===== config.mk =====
export PLATFORM = ihp-sg13g2
export DESIGN_NAME = crc_frame_gen
export DESIGN_NICKNAME = d
export VERILOG_FILES = /design/src/rtl/crc_frame_gen.sv
export SDC_FILE = /design/constraint.sdc
export NUM_CORES = 1
export LEC_CHECK = 0
export ABC_AREA = 1
export ABC_CLOCK_PERIOD_IN_PS = 3200
export BUFFER_PORTS_ARGS = -buffer_cell sg13g2_buf_2
export CAP_MARGIN = 20
export CORE_UTILIZATION = 54
export CTS_CLUSTER_SIZE = 4
export DETAILED_ROUTE_END_ITERATION = 8
export GPL_TIMING_DRIVEN = 1
export PLACE_DENSITY = 0.84
export SKIP_LAST_GASP = 1
export SLEW_MARGIN = 20
export SYNTH_ARGS = -nofsm -noshare
export SYNTH_HDL_FRONTEND = slang
export SYNTH_SLANG_ARGS = --single-unit

===== constraint.sdc =====
create_clock -name axis_aclk -period 3.2 [get_ports axis_aclk]
set_clock_uncertainty 0.05 [all_clocks]
set_input_delay 0.64 -clock axis_aclk [delete_from_list [all_inputs] [get_ports axis_aclk]]
set_output_delay 0.64 -clock axis_aclk [all_outputs]
set_load 0.1 [all_outputs]

===== src/rtl/crc_frame_gen.sv =====
// Appends a reflected CRC-32 beat to each AXI-Stream frame, behind a single output register stage.
// Optional build macro CRC_ERR_INJECT_EN adds err_inject, which flips bit 0 of the CRC beat.
module crc_frame_gen #(
    parameter int unsigned DATA_WIDTH = 32
) (
    input  logic                  axis_aclk,
    input  logic                  axis_areset,
    input  logic                  enable,
    input  logic [DATA_WIDTH-1:0] s_axis_tdata,
    input  logic                  s_axis_tvalid,
    input  logic                  s_axis_tlast,
    output logic                  s_axis_tready,
    output logic [DATA_WIDTH-1:0] m_axis_tdata,
    output logic                  m_axis_tvalid,
    output logic                  m_axis_tlast,
    input  logic                  m_axis_tready,
    output logic [31:0]           frame_count_out,
`ifdef CRC_ERR_INJECT_EN
    input  logic                  err_inject,
`endif
    output logic                  busy
);

    localparam logic [31:0] CrcInit     = 32'hFFFF_FFFF;
    localparam logic [31:0] CrcPolyRefl = 32'hEDB8_8320;

    typedef enum logic [1:0] {
        StIdle,
        StData,
        StCrc
    } state_e;

    state_e      state_q;
    logic [31:0] crc_q;
    logic [31:0] crc_next;
    logic [31:0] crc_beat;
    logic        out_free;
    logic        s_hs;

    // Reflected CRC: bit 0 of byte 0 enters first, which is LSB-first over the whole word.
    function automatic logic [31:0] crc32_word(input logic [31:0] crc, input logic [31:0] data);
        logic [31:0] c;
        c = crc;
        for (int i = 0; i < 32; i++) begin
            if (c[0] ^ data[i]) begin
                c = (c >> 1) ^ CrcPolyRefl;
            end else begin
                c = c >> 1;
            end
        end
        return c;
    endfunction

    assign out_free = !m_axis_tvalid || m_axis_tready;
    assign crc_next = crc32_word(crc_q, s_axis_tdata);

    // Reset term keeps tready low the instant reset is asserted, not only after an edge.
    assign s_axis_tready = !axis_areset && enable && (state_q != StCrc) && out_free;
    assign s_hs          = s_axis_tvalid && s_axis_tready;

`ifdef CRC_ERR_INJECT_EN
    assign crc_beat = ~crc_q ^ {31'd0, err_inject};
`else
    assign crc_beat = ~crc_q;
`endif

    assign busy = (state_q != StIdle) || (m_axis_tvalid && m_axis_tlast);

    always_ff @(posedge axis_aclk or posedge axis_areset) begin
        if (axis_areset) begin
            state_q         <= StIdle;
            crc_q           <= CrcInit;
            m_axis_tdata    <= '0;
            m_axis_tvalid   <= 1'b0;
            m_axis_tlast    <= 1'b0;
            frame_count_out <= '0;
        end else begin
            if (m_axis_tvalid && m_axis_tready && m_axis_tlast) begin
                frame_count_out <= frame_count_out + 32'd1;
            end

            unique case (state_q)
                StIdle, StData: begin
                    if (s_hs) begin
                        m_axis_tdata  <= s_axis_tdata;
                        m_axis_tvalid <= 1'b1;
                        m_axis_tlast  <= 1'b0;
                        crc_q         <= crc_next;
                        state_q       <= s_axis_tlast ? StCrc : StData;
                    end else if (m_axis_tready) begin
                        m_axis_tvalid <= 1'b0;
                        m_axis_tlast  <= 1'b0;
                    end
                end
                StCrc: begin
                    // Input is blocked here, so the register only ever drains or takes the CRC.
                    if (out_free) begin
                        m_axis_tdata  <= crc_beat;
                        m_axis_tvalid <= 1'b1;
                        m_axis_tlast  <= 1'b1;
                        crc_q         <= CrcInit;
                        state_q       <= StIdle;
                    end
                end
                default: begin
                    state_q <= StIdle;
                end
            endcase
        end
    end

endmodule

==> summary.md, run 1 <==
| Metric | Value |
|---|---|
| Status | `finished with violations` |
| Failing checks | `fanout limit` |
| Crit path capture type | `flop` |
| PortBufs | `105` |
| Hold Fails Final Rpt | `0` |
| Share of layout cells above drive strength 1 | `13.8%` |
| Initial DRC Count | `491` |
| Max-fanout violation count | `1` |
| Worst setup SP type | `input port` |
| RSZ-0062 raised after global routing | `no` |
| Fmax | `0.332 GHz` |
| Vias per cell | `6.03` |
| Initial antenna violation count | `0` |
| HPWL after DPL | `25.2 mm` |
| Height of the die | `193 um` |
| Pin count of the biggest net entering global routing | `17` |
| First-pass GRT wire length | `46.6 mm` |
| Vias in the first global route | `6804` |
| Register area share after synthesis | `36.3%` |
| Remaining global-route overflow | `0` |
| Tightest Pin Transition | `0.264 ns` |
| Cell taking the most area after synthesis | `dfrbpq_1` |
| Most frequent cell after synthesis | `nand2_1` |
| Rows | `41` |
| Layout area overhead | `18.1%` |
| Final WL | `31.2 mm` |
| Synthesized instance count | `942` |
| Max Cap Viol | `0` |
| Top_reg_cell synth | `dfrbpq_1` |
| DRC viols | `0` |
| Io pins | `106` |
| Arr. time, crit path | `3.12 ns` |
| R2r setup slk | `0.38 ns` |
| Clk pin slew, worst setup/hold paths | `0.03 ns` |
| Synthesized area | `0.0135 mm^2` |
| Gp weighted congestion | `0.515` |
| Wire per inst | `26.6 um` |
| Yosys Warn Count | `1` |
| CP peak stage delay | `0.21 ns` |
| Drt first pass iters | `5` |
| Min Hold Slack | `0.234 ns` |
| Initial Utilization | `55.3%` |
| CP required | `3.31 ns` |
| Die area | `0.0373 mm^2` |
| CTS Sinks | `100` |
| CTS tree | `built` |
| CTS buffer count | `17` |
| GRT Overall Usage | `11.1%` |
| Post-DRT Antenna Nets | `0` |
| CP Max Fanout | `6` |
| # nets final | `1200` |
| Most used cell, CP | `nand2_1` |
| # hold bufs at CTS | `0` |
| Critical path's top delay family | `XOR/XNOR gates` |
| Commonest cells in the netlist | `224 x nand2_1, 214 x xnor2_1, 100 x dfrbpq_1` |
| Syn Area/Cell | `14.3 um^2` |
| Bufs and invs on worst path | `4` |
| Crit path kind | `input port to flop` |
| Die width | `193 um` |
| Core Area | `0.0244 mm^2` |
| Syn Nets | `980` |
| Critical Path, Cell by Cell | `buf_2 > xnor2_1 > buf_1 > nand2_1 > nand2_1 > xnor2_1 > xnor2_1 > nand2_1 > nand2_1 > xnor2_1 > xnor2_1 > xor2_1 > buf_8 > inv_2 > nand2_1 > nand2_1 > xnor2_1 > nand2_1 > nand2_1 > o21ai_1` |
| HP Class | `flop to flop` |
| Final period utilization | `94.0%` |
| Synth top area share | `36.3%` |
| Via count | `7066` |
| Insertion delay to the later sink of the worst-skew pair | `0.30 ns` |
| Antenna cells | `0` |
| Netlist cell types | `26` |
| Largest cells by area after synthesis | `dfrbpq_1 36%, xnor2_1 23%, nand2_1 12%` |
| Tap cells | `0` |
| Slew Limit Headroom | `89.5%` |
| Slew Viols, Final | `0` |
| Crit path time final | `3.01 ns` |
| Slowest cell on crit path | `xnor2_1` |
| Max Buffers Root-to-Sink | `2` |
| H-tree Lvls | `4` |
| Post-synthesis sequential element count | `100` |
| CTS Root Cell | `buf_8` |
| Setup violators final | `0` |
sequential cells by signal (all words and copies together) (netlist names):
signal / cells
crc_q: 32
frame_count_out: 32
m_axis_tdata: 32
state_q: 2
m_axis_tlast: 1
m_axis_tvalid: 1
per-layer routing:
layer / GRT usage (%) / routed length [um] / vias up
Metal4: 0.575 / 2400 / 4
Metal5: 0 / 33 / -
Metal2: 28.7 / 15800 / 3246
Metal3: 16.4 / 13000 / 327
Metal1: - / - / 3489
cell type report:
cell class	instances	area, um^2
inverters	68	379
multi-input cells	746	7940
clock inverters	12	65.3
flip-flops and latches	100	4900
fillers	1186	8470
repair buffers	229	1910
clock buffers	17	749
cell families after synthesis:
kind of cell,Yosys count,synth area share [%]
flip-flops,100,36.3
AND/OR/NAND/NOR,354,21.0
XOR/XNOR,276,29.7
AO/OA/AOI/OAI,116,7.87
buffers and inverters,96,5.12
final timing paths:
kind | startpoint | endpoint | cells after the start
setup / recovery | s_axis_tdata[2] | crc_q[4] | 20
hold / removal | frame_count_out[27] | frame_count_out[27] | 1
setup reg to reg | m_axis_tvalid | frame_count_out[31] | 18
hold reg to reg | frame_count_out[27] | frame_count_out[27] | 1
max in group asynchronous | axis_areset | crc_q[19] | 6
min in group asynchronous | axis_areset | frame_count_out[31] | 3
layout by cell type (no fill, tap or decap), types with 8 or more instances in the layout:
cell,count
xnor2_1,214
nand3_1,48
nand2_1,221
nor2_1,20
o21ai_1,93
nand2b_1,24
xor2_1,62
dfrbpq_1,100
nand2_2,19
inv_1,77
buf_16,16
nor2b_1,8
buf_1,112
buf_2,113
a21oi_1,20
through the flow:
step	util, %	setup TNS [ns]	cell area, um^2	worst slack (ns)	cells
final	65.3	0	15900	0.192	1172
after global routing	65.3	0	15900	0.0206	1172
after detailed placement	61.6	-0.691	15000	-0.115	1137
after CTS	65.0	0	15900	0.00516	1166
after floorplan	-	0	13500	0.0922	942
after global placement	61.6	0	15000	0.00736	1137
repair_timing:
item	in CTS	in global routing
endpoints found under the setup margin	0	11
resized for setup	0	7
setup buffers	0	6
Power of run 1 is left out: the tool's default activity adds up to more than one toggle a clock period on the data nets, which glitch-free logic cannot reach.
==> run 2, diff against run 1 <==
--- a/config.mk
+++ b/config.mk
@@ -12,7 +12,7 @@
 export CORE_UTILIZATION = 54
 export CTS_CLUSTER_SIZE = 4
 export DETAILED_ROUTE_END_ITERATION = 8
-export GPL_TIMING_DRIVEN = 1
+export GPL_TIMING_DRIVEN = 0
 export PLACE_DENSITY = 0.84
 export SKIP_LAST_GASP = 1
 export SLEW_MARGIN = 20
==> summary.md, run 2 (synthesis gave the netlist of run 1 again) <==
| Metric | Value |
|---|---|
| Status | `finished with violations (unchanged)` |
| Failing checks | `fanout limit (unchanged)` |
| # nets final | `1208 (was 1200)` |
| Fillers | `1143 (was 1186)` |
| CTS Sinks | `100 (unchanged)` |
| Tap cells | `0 (unchanged)` |
| CTS tree | `built (unchanged)` |
| Bufs and invs on worst path | `7 (was 4)` |
| Tightest Pin Transition | `0.284 ns (was 0.264 ns)` |
| Final period utilization | `97.1% (was 94.0%)` |
| Crit path capture type | `flop (unchanged)` |
| Path depth of the worst reg2reg path | `23 (was 18)` |
| DRC viols | `0 (unchanged)` |
| Non-filler cells, final | `1180 (was 1172)` |
| Post-DRT Antenna Nets | `0 (unchanged)` |
| Via count | `7205 (was 7066)` |
| Crit path time final | `3.11 ns (was 3.01 ns)` |
| Die area | `0.0373 mm^2 (unchanged)` |
| Final WL | `32.9 mm (was 31.2 mm)` |
| CTS buffer count | `17 (unchanged)` |
| Slew Limit Headroom | `88.7% (was 89.5%)` |
| Seq. cell area | `0.00490 mm^2 (unchanged)` |
| CP Max Fanout | `8 (was 6)` |
| Gp weighted congestion | `0.504 (was 0.515)` |
| Share of layout cells above drive strength 1 | `15.8% (was 13.8%)` |
| CP peak stage delay | `0.17 ns (was 0.21 ns)` |
| Worst setup SP type | `input port (unchanged)` |
| First-pass GRT wire length | `47.1 mm (was 46.6 mm)` |
| Die width | `193 um (unchanged)` |
| Antenna cells | `0 (unchanged)` |
| Commonest cells after routing, fill and taps aside | `214 x xnor2_1, 213 x nand2_1, 121 x buf_2 (was 221 x nand2_1, 214 x xnor2_1, 113 x buf_2)` |
| H-tree Lvls | `4 (unchanged)` |
| Most used cell, CP | `nand2_1 (unchanged)` |
| Util after Layout | `66.2% (was 65.3%)` |
| RSZ-0062 raised after global routing | `yes (was no)` |
| # hold bufs at CTS | `0 (unchanged)` |
| HP Class | `flop to flop (unchanged)` |
| Max-fanout violation count | `1 (unchanged)` |
| Vias in the first global route | `6703 (was 6804)` |
| Vias per cell | `6.11 (was 6.03)` |
| Regs by FF count | `crc_q x32, frame_count_out x32, m_axis_tdata x32 (unchanged)` |
| Core Area | `0.0244 mm^2 (unchanged)` |
| Remaining global-route overflow | `0 (unchanged)` |
| Slowest cell on crit path | `nand3_1 (was xnor2_1)` |
| Slew Viols, Final | `0 (unchanged)` |
| Max Buffers Root-to-Sink | `2 (unchanged)` |
| Hold Fails Final Rpt | `0 (unchanged)` |
| Max Cap Viol | `0 (unchanged)` |
| HPWL after DPL | `25.6 mm (was 25.2 mm)` |
| Initial DRC Count | `709 (was 491)` |
| Area occupied by multi-input gates | `0.00796 mm^2 (was 0.00794 mm^2)` |
| WHS Path Cells | `1 (unchanged)` |
| Insertion delay to the later sink of the worst-skew pair | `0.30 ns (about the same)` |
| Initial antenna violation count | `0 (unchanged)` |
| PortBufs | `105 (unchanged)` |
| Setup violators final | `0 (unchanged)` |
| Initial Utilization | `55.3% (unchanged)` |
| CP required | `3.32 ns (was 3.31 ns)` |
| TNS Setup | `0 ns (unchanged)` |
| Height of the die | `193 um (unchanged)` |
| Fmax | `0.322 GHz (was 0.332 GHz)` |
| Clk pin slew, worst setup/hold paths | `0.03 ns (about the same)` |
| Io pins | `106 (unchanged)` |
| Leading cell type in the layout, fill and taps excluded | `xnor2_1 (was nand2_1)` |
| Layout area overhead | `19.8% (was 18.1%)` |
| Drt first pass iters | `4 (was 5)` |
| Levels on crit path | `27 (was 20)` |
| Placement Cell Area | `0.0147 mm^2 (was 0.0150 mm^2)` |
| Wire per inst | `27.9 um (was 26.6 um)` |
| Rows | `41 (unchanged)` |
| GRT Overall Usage | `11.3% (was 11.1%)` |
| Critical path's top delay family | `simple AND/OR/NAND/NOR gates (was XOR/XNOR gates)` |
| Placed instance count | `1086 (was 1137)` |
| CTS Root Cell | `buf_8 (unchanged)` |
| Pin count of the biggest net entering global routing | `17 (unchanged)` |
| Arr. time, crit path | `3.23 ns (was 3.12 ns)` |
| Crit path kind | `input port to flop (unchanged)` |
| Final Cell Area | `0.0162 mm^2 (was 0.0159 mm^2)` |
-- run 2: changes by cell type in the layout (fill, tap and decap cells not counted), sizes merged --
| cell | delta |
|---|---|
| buf | +8 |
-- run 2: cell type report --
cell class | count | share of cell area, %
multi-input combinational | 746 | 49.3
inverter | 68 | 2.36
sequential | 100 | 30.3
timing repair buffer | 209 | 11.1
clock buffer | 17 | 4.64
buffer | 28 | 1.98
clock inverter | 12 | 0.404
-- run 2: timing repair --
action,CTS,global route
setup buffers,34,31
cloned,0,0
gates resized for setup,6,11
endpoints found under the setup margin,32,28
pin swaps,15,16
-- run 2: path summary, 6_finish.rpt --
| kind | slack [ns] | startpoint | endpoint |
|---|---|---|---|
| setup reg to reg | 0.29 | crc_q[1] | crc_q[19] |
| min in group asynchronous | 0.71 | axis_areset | crc_q[29] |
| max in group asynchronous | 1.73 | axis_areset | m_axis_tlast |
| hold reg to reg | 0.23 | frame_count_out[31] | frame_count_out[31] |
| setup / recovery | 0.09 | s_axis_tdata[0] | crc_q[19] |
| hold / removal | 0.23 | frame_count_out[31] | frame_count_out[31] |
-- run 2: routing by layer --
layer | vias up | wire (um) | GRT usage, %
Metal5 | - | 31 | 0
Metal1 | 3508 | - | -
Metal4 | 6 | 2560 | 0.659
Metal2 | 3334 | 16500 | 29.3
Metal3 | 357 | 13800 | 16.8
-- run 2: worst reg2reg max path: cells and delay by family, from the launching register on --
family	cells	stage delay, ns
xor gates and xnor gates	4	0.51
and+or+nand+nor	15	1.50
DFF	1	0.22
buffers and inverters	4	0.50
-- run 2: stage by stage --
| stage | hold slack (ns) | worst slack [ns] |
|---|---|---|
| after floorplan | 0.218 | 0.0922 |
| after global placement | 0.219 | -0.661 |
| after detailed placement | 0.230 | -0.958 |
| after CTS | 0.235 | -0.00457 |
| after global routing | 0.246 | -0.0729 |
| final | 0.233 | 0.0915 |
Power of run 2 is left out for the same reason.
==> run 3, diff against run 2 <==
==> config.mk (replaced) <==
export PLATFORM = ihp-sg13g2
export DESIGN_NAME = crc_frame_gen
export DESIGN_NICKNAME = d
export VERILOG_FILES = /design/src/rtl/crc_frame_gen.sv
export SDC_FILE = /design/constraint.sdc
export NUM_CORES = 1
export LEC_CHECK = 0
export ABC_AREA = 1
export ABC_CLOCK_PERIOD_IN_PS = 3800
export BUFFER_PORTS_ARGS = -buffer_cell sg13g2_buf_2
export CAP_MARGIN = 20
export CORE_UTILIZATION = 64
export CTS_CLUSTER_SIZE = 4
export DETAILED_ROUTE_END_ITERATION = 8
export GPL_TIMING_DRIVEN = 0
export PLACE_DENSITY = 0.88
export SKIP_LAST_GASP = 1
export SLEW_MARGIN = 15
export SYNTH_ARGS = -nofsm -noshare
export SYNTH_HDL_FRONTEND = slang
export SYNTH_SLANG_ARGS = --single-unit
==> constraint.sdc (replaced) <==
create_clock -name axis_aclk -period 3.8 [get_ports axis_aclk]
set_clock_uncertainty 0.05 [all_clocks]
set_input_delay 0.76 -clock axis_aclk [delete_from_list [all_inputs] [get_ports axis_aclk]]
set_output_delay 0.76 -clock axis_aclk [all_outputs]
set_load 0.1 [all_outputs]
==> summary.md, run 3 (synthesis gave the netlist of run 1 again) <==
| Metric | Value |
|---|---|
| Vias in the first global route | `6914 (was 6703)` |
| Die area | `0.0325 mm^2 (was 0.0373 mm^2)` |
| Tightest Pin Transition | `0.359 ns (was 0.284 ns)` |
| Height of the die | `180 um (was 193 um)` |
| Tap cells | `0 (unchanged)` |
| HPWL after DPL | `25.7 mm (was 25.6 mm)` |
| WL Metal2 | `17.7 mm (was 16.5 mm)` |
| GRT Overall Usage | `14.5% (was 11.3%)` |
| CP Max Fanout | `8 (unchanged)` |
| Via count | `7671 (was 7205)` |
| Slew Limit Headroom | `85.7% (was 88.7%)` |
| CTS Root Cell | `buf_8 (unchanged)` |
| Bufs and invs on worst path | `6 (was 7)` |
| Clk pin slew, worst setup/hold paths | `0.03 ns (about the same)` |
| Initial antenna violation count | `0 (unchanged)` |
| First-pass GRT wire length | `52.8 mm (was 47.1 mm)` |
| Failing checks | `fanout limit (unchanged)` |
| Leading cell type in the layout, fill and taps excluded | `nand2_1 (was xnor2_1)` |
| Levels on crit path | `25 (was 27)` |
| R2r setup slk | `0.45 ns (was 0.29 ns)` |
| Die width | `180 um (was 193 um)` |
| CTS buffer count | `17 (unchanged)` |
| Regs by FF count | `crc_q x32, frame_count_out x32, m_axis_tdata x32 (unchanged)` |
| Max Buffers Root-to-Sink | `2 (unchanged)` |
| RSZ-0062 raised after global routing | `yes (unchanged)` |
| Layout area overhead | `17.4% (was 19.8%)` |
| Initial Utilization | `65.0% (was 55.3%)` |
| Commonest cells after routing, fill and taps aside | `222 x nand2_1, 214 x xnor2_1, 114 x buf_2 (was 214 x xnor2_1, 213 x nand2_1, 121 x buf_2)` |
| Seq. cell area | `0.00490 mm^2 (unchanged)` |
| Final WL | `36.9 mm (was 32.9 mm)` |
| Slowest cell on crit path | `nand3_1 (unchanged)` |
| Metal4 WL | `4.61 mm (was 2.56 mm)` |
| Setup violators final | `0 (unchanged)` |
| Io pins | `106 (unchanged)` |
| Initial DRC Count | `934 (was 709)` |
| Metal3 routed WL | `14.5 mm (was 13.8 mm)` |
| Crit path time final | `3.69 ns` |
| HP Class | `flop to flop (unchanged)` |
| Vias per cell | `6.68 (was 6.11)` |
| Critical path's top delay family | `simple AND/OR/NAND/NOR gates (unchanged)` |
| Wire per inst | `32.1 um (was 27.9 um)` |
| R2r endpoint | `crc_q[20] (was crc_q[19])` |
| Fmax | `0.271 GHz` |
| Post-DRT Antenna Nets | `0 (unchanged)` |
| Final period utilization | `97.0%` |
| DRC viols | `0 (unchanged)` |
| CTS Sinks | `100 (unchanged)` |
| Fillers | `802 (was 1143)` |
| Worst setup path start | `s_axis_tdata[0] (unchanged)` |
| CTS tree | `built (unchanged)` |
| Status | `finished with violations (unchanged)` |
| Area occupied by multi-input gates | `0.00792 mm^2 (was 0.00796 mm^2)` |
| # nets final | `1177 (was 1208)` |
| CP required | `3.92 ns (was 3.32 ns)` |
| Gp weighted congestion | `0.534 (was 0.504)` |
| Max Cap Viol | `0 (unchanged)` |
| Max-fanout violation count | `1 (unchanged)` |
| PortBufs | `105 (unchanged)` |
| Most used cell, CP | `nand2_1 (unchanged)` |
| Arr. time, crit path | `3.81 ns (was 3.23 ns)` |
| Hold Fails Final Rpt | `0 (unchanged)` |
| Crit path kind | `input port to flop (unchanged)` |
| Insertion delay to the later sink of the worst-skew pair | `0.30 ns (about the same)` |
| Min Hold Slack | `0.240 ns (was 0.233 ns)` |
| Worst setup SP type | `input port (unchanged)` |
| Drt first pass iters | `5 (was 4)` |
| Rows | `38 (was 41)` |
| Worst r2r src | `crc_q[0] (was crc_q[1])` |
| CP peak stage delay | `0.20 ns (was 0.17 ns)` |
| Crit path capture type | `flop (unchanged)` |
| Share of layout cells above drive strength 1 | `14.4% (was 15.8%)` |
| Path depth of the worst reg2reg path | `24 (was 23)` |
| Pin count of the biggest net entering global routing | `17 (unchanged)` |
| CP endpoint | `crc_q[20] (was crc_q[19])` |
| Antenna cells | `0 (unchanged)` |
| Remaining global-route overflow | `0 (unchanged)` |
| Slew Viols, Final | `0 (unchanged)` |
| Core Area | `0.0208 mm^2 (was 0.0244 mm^2)` |
| H-tree Lvls | `4 (unchanged)` |
-- run 3: changes by cell type in the layout (fill, tap and decap cells not counted), sizes merged --
| cell | delta |
|---|---|
| buf | -31 |
-- run 3: repair_timing --
action / CTS / global route
hold buffers: 0 / 0
setup buffers: 6 / 29
resized for setup: 0 / 3
pin swaps: 3 / 10
endpoints found under the setup margin: 6 / 24
gates cloned: 0 / 0
-- run 3: worst reg2reg max path, stage by stage, from the launching register on --
cell	delay [ns]
dfrbpq_1	0.19
xnor2_1	0.12
buf_8	0.10
buf_1	0.19
inv_1	0.08
nand3_1	0.20
nand2_2	0.17
nand2b_1	0.13
nand3_1	0.11
nand2_2	0.16
nand2_1	0.08
nand2_1	0.20
nand2_1	0.08
nand2_1	0.09
nand2_1	0.07
nand2_1	0.14
nand2b_1	0.13
nand3_1	0.14
nand2_1	0.10
inv_2	0.09
xnor2_1	0.20
inv_1	0.12
xnor2_1	0.10
nand2_1	0.13
nand2_1	0.05
-- run 3: area by class of cell --
| cell class | count | share of cell area (%) |
|---|---|---|
| Sequential cell | 100 | 30.9 |
| Timing Repair Buffer | 178 | 9.55 |
| Inverter | 68 | 2.37 |
| Clock buffer | 17 | 4.73 |
| Clock inverter | 12 | 0.412 |
| Buffer | 28 | 2.00 |
| Multi-Input combinational cell | 746 | 50.0 |
-- run 3: worst min path at each step --
stage	startpoint	to	slack [ns]	cells after the start
2_1_floorplan	crc_q[26]	crc_q[26]	0.22	2
3_3_place_gp	frame_count_out[19]	frame_count_out[19]	0.23	1
3_5_place_dp	m_axis_tdata[5]	m_axis_tdata[5]	0.23	2
4_1_cts	m_axis_tdata[5]	m_axis_tdata[5]	0.24	2
5_1_grt	m_axis_tdata[24]	m_axis_tdata[24]	0.26	2
6_report	m_axis_tdata[23]	m_axis_tdata[23]	0.24	2
-- run 3: stage by stage --
| step | area (um^2) | utilization [%] | cells | setup TNS, ns | setup slack [ns] |
|---|---|---|---|---|---|
| 2_1_floorplan | 13500 | - | 942 | 0 | 0.399 |
| 3_3_place_gp | 14500 | 69.6 | 1047 | -0.663 | -0.198 |
| 3_5_place_dp | 14700 | 71.0 | 1085 | -5.71 | -0.404 |
| 4_1_cts | 15600 | 75.1 | 1120 | 0 | 0.0381 |
| 5_1_grt | 15800 | 76.3 | 1149 | -0.337 | -0.141 |
| 6_report | 15800 | 76.3 | 1149 | 0 | 0.114 |
-- run 3: per-layer routing --
layer | up-vias | GRT usage [%] | part of all wire (%)
Metal4 | 12 | 1.74 | 12
Metal5 | - | 0 | 0.31
Metal3 | 602 | 20.3 | 39
Metal2 | 3610 | 38.5 | 48
Metal1 | 3447 | - | -
Power of run 3 is left out for the same reason.
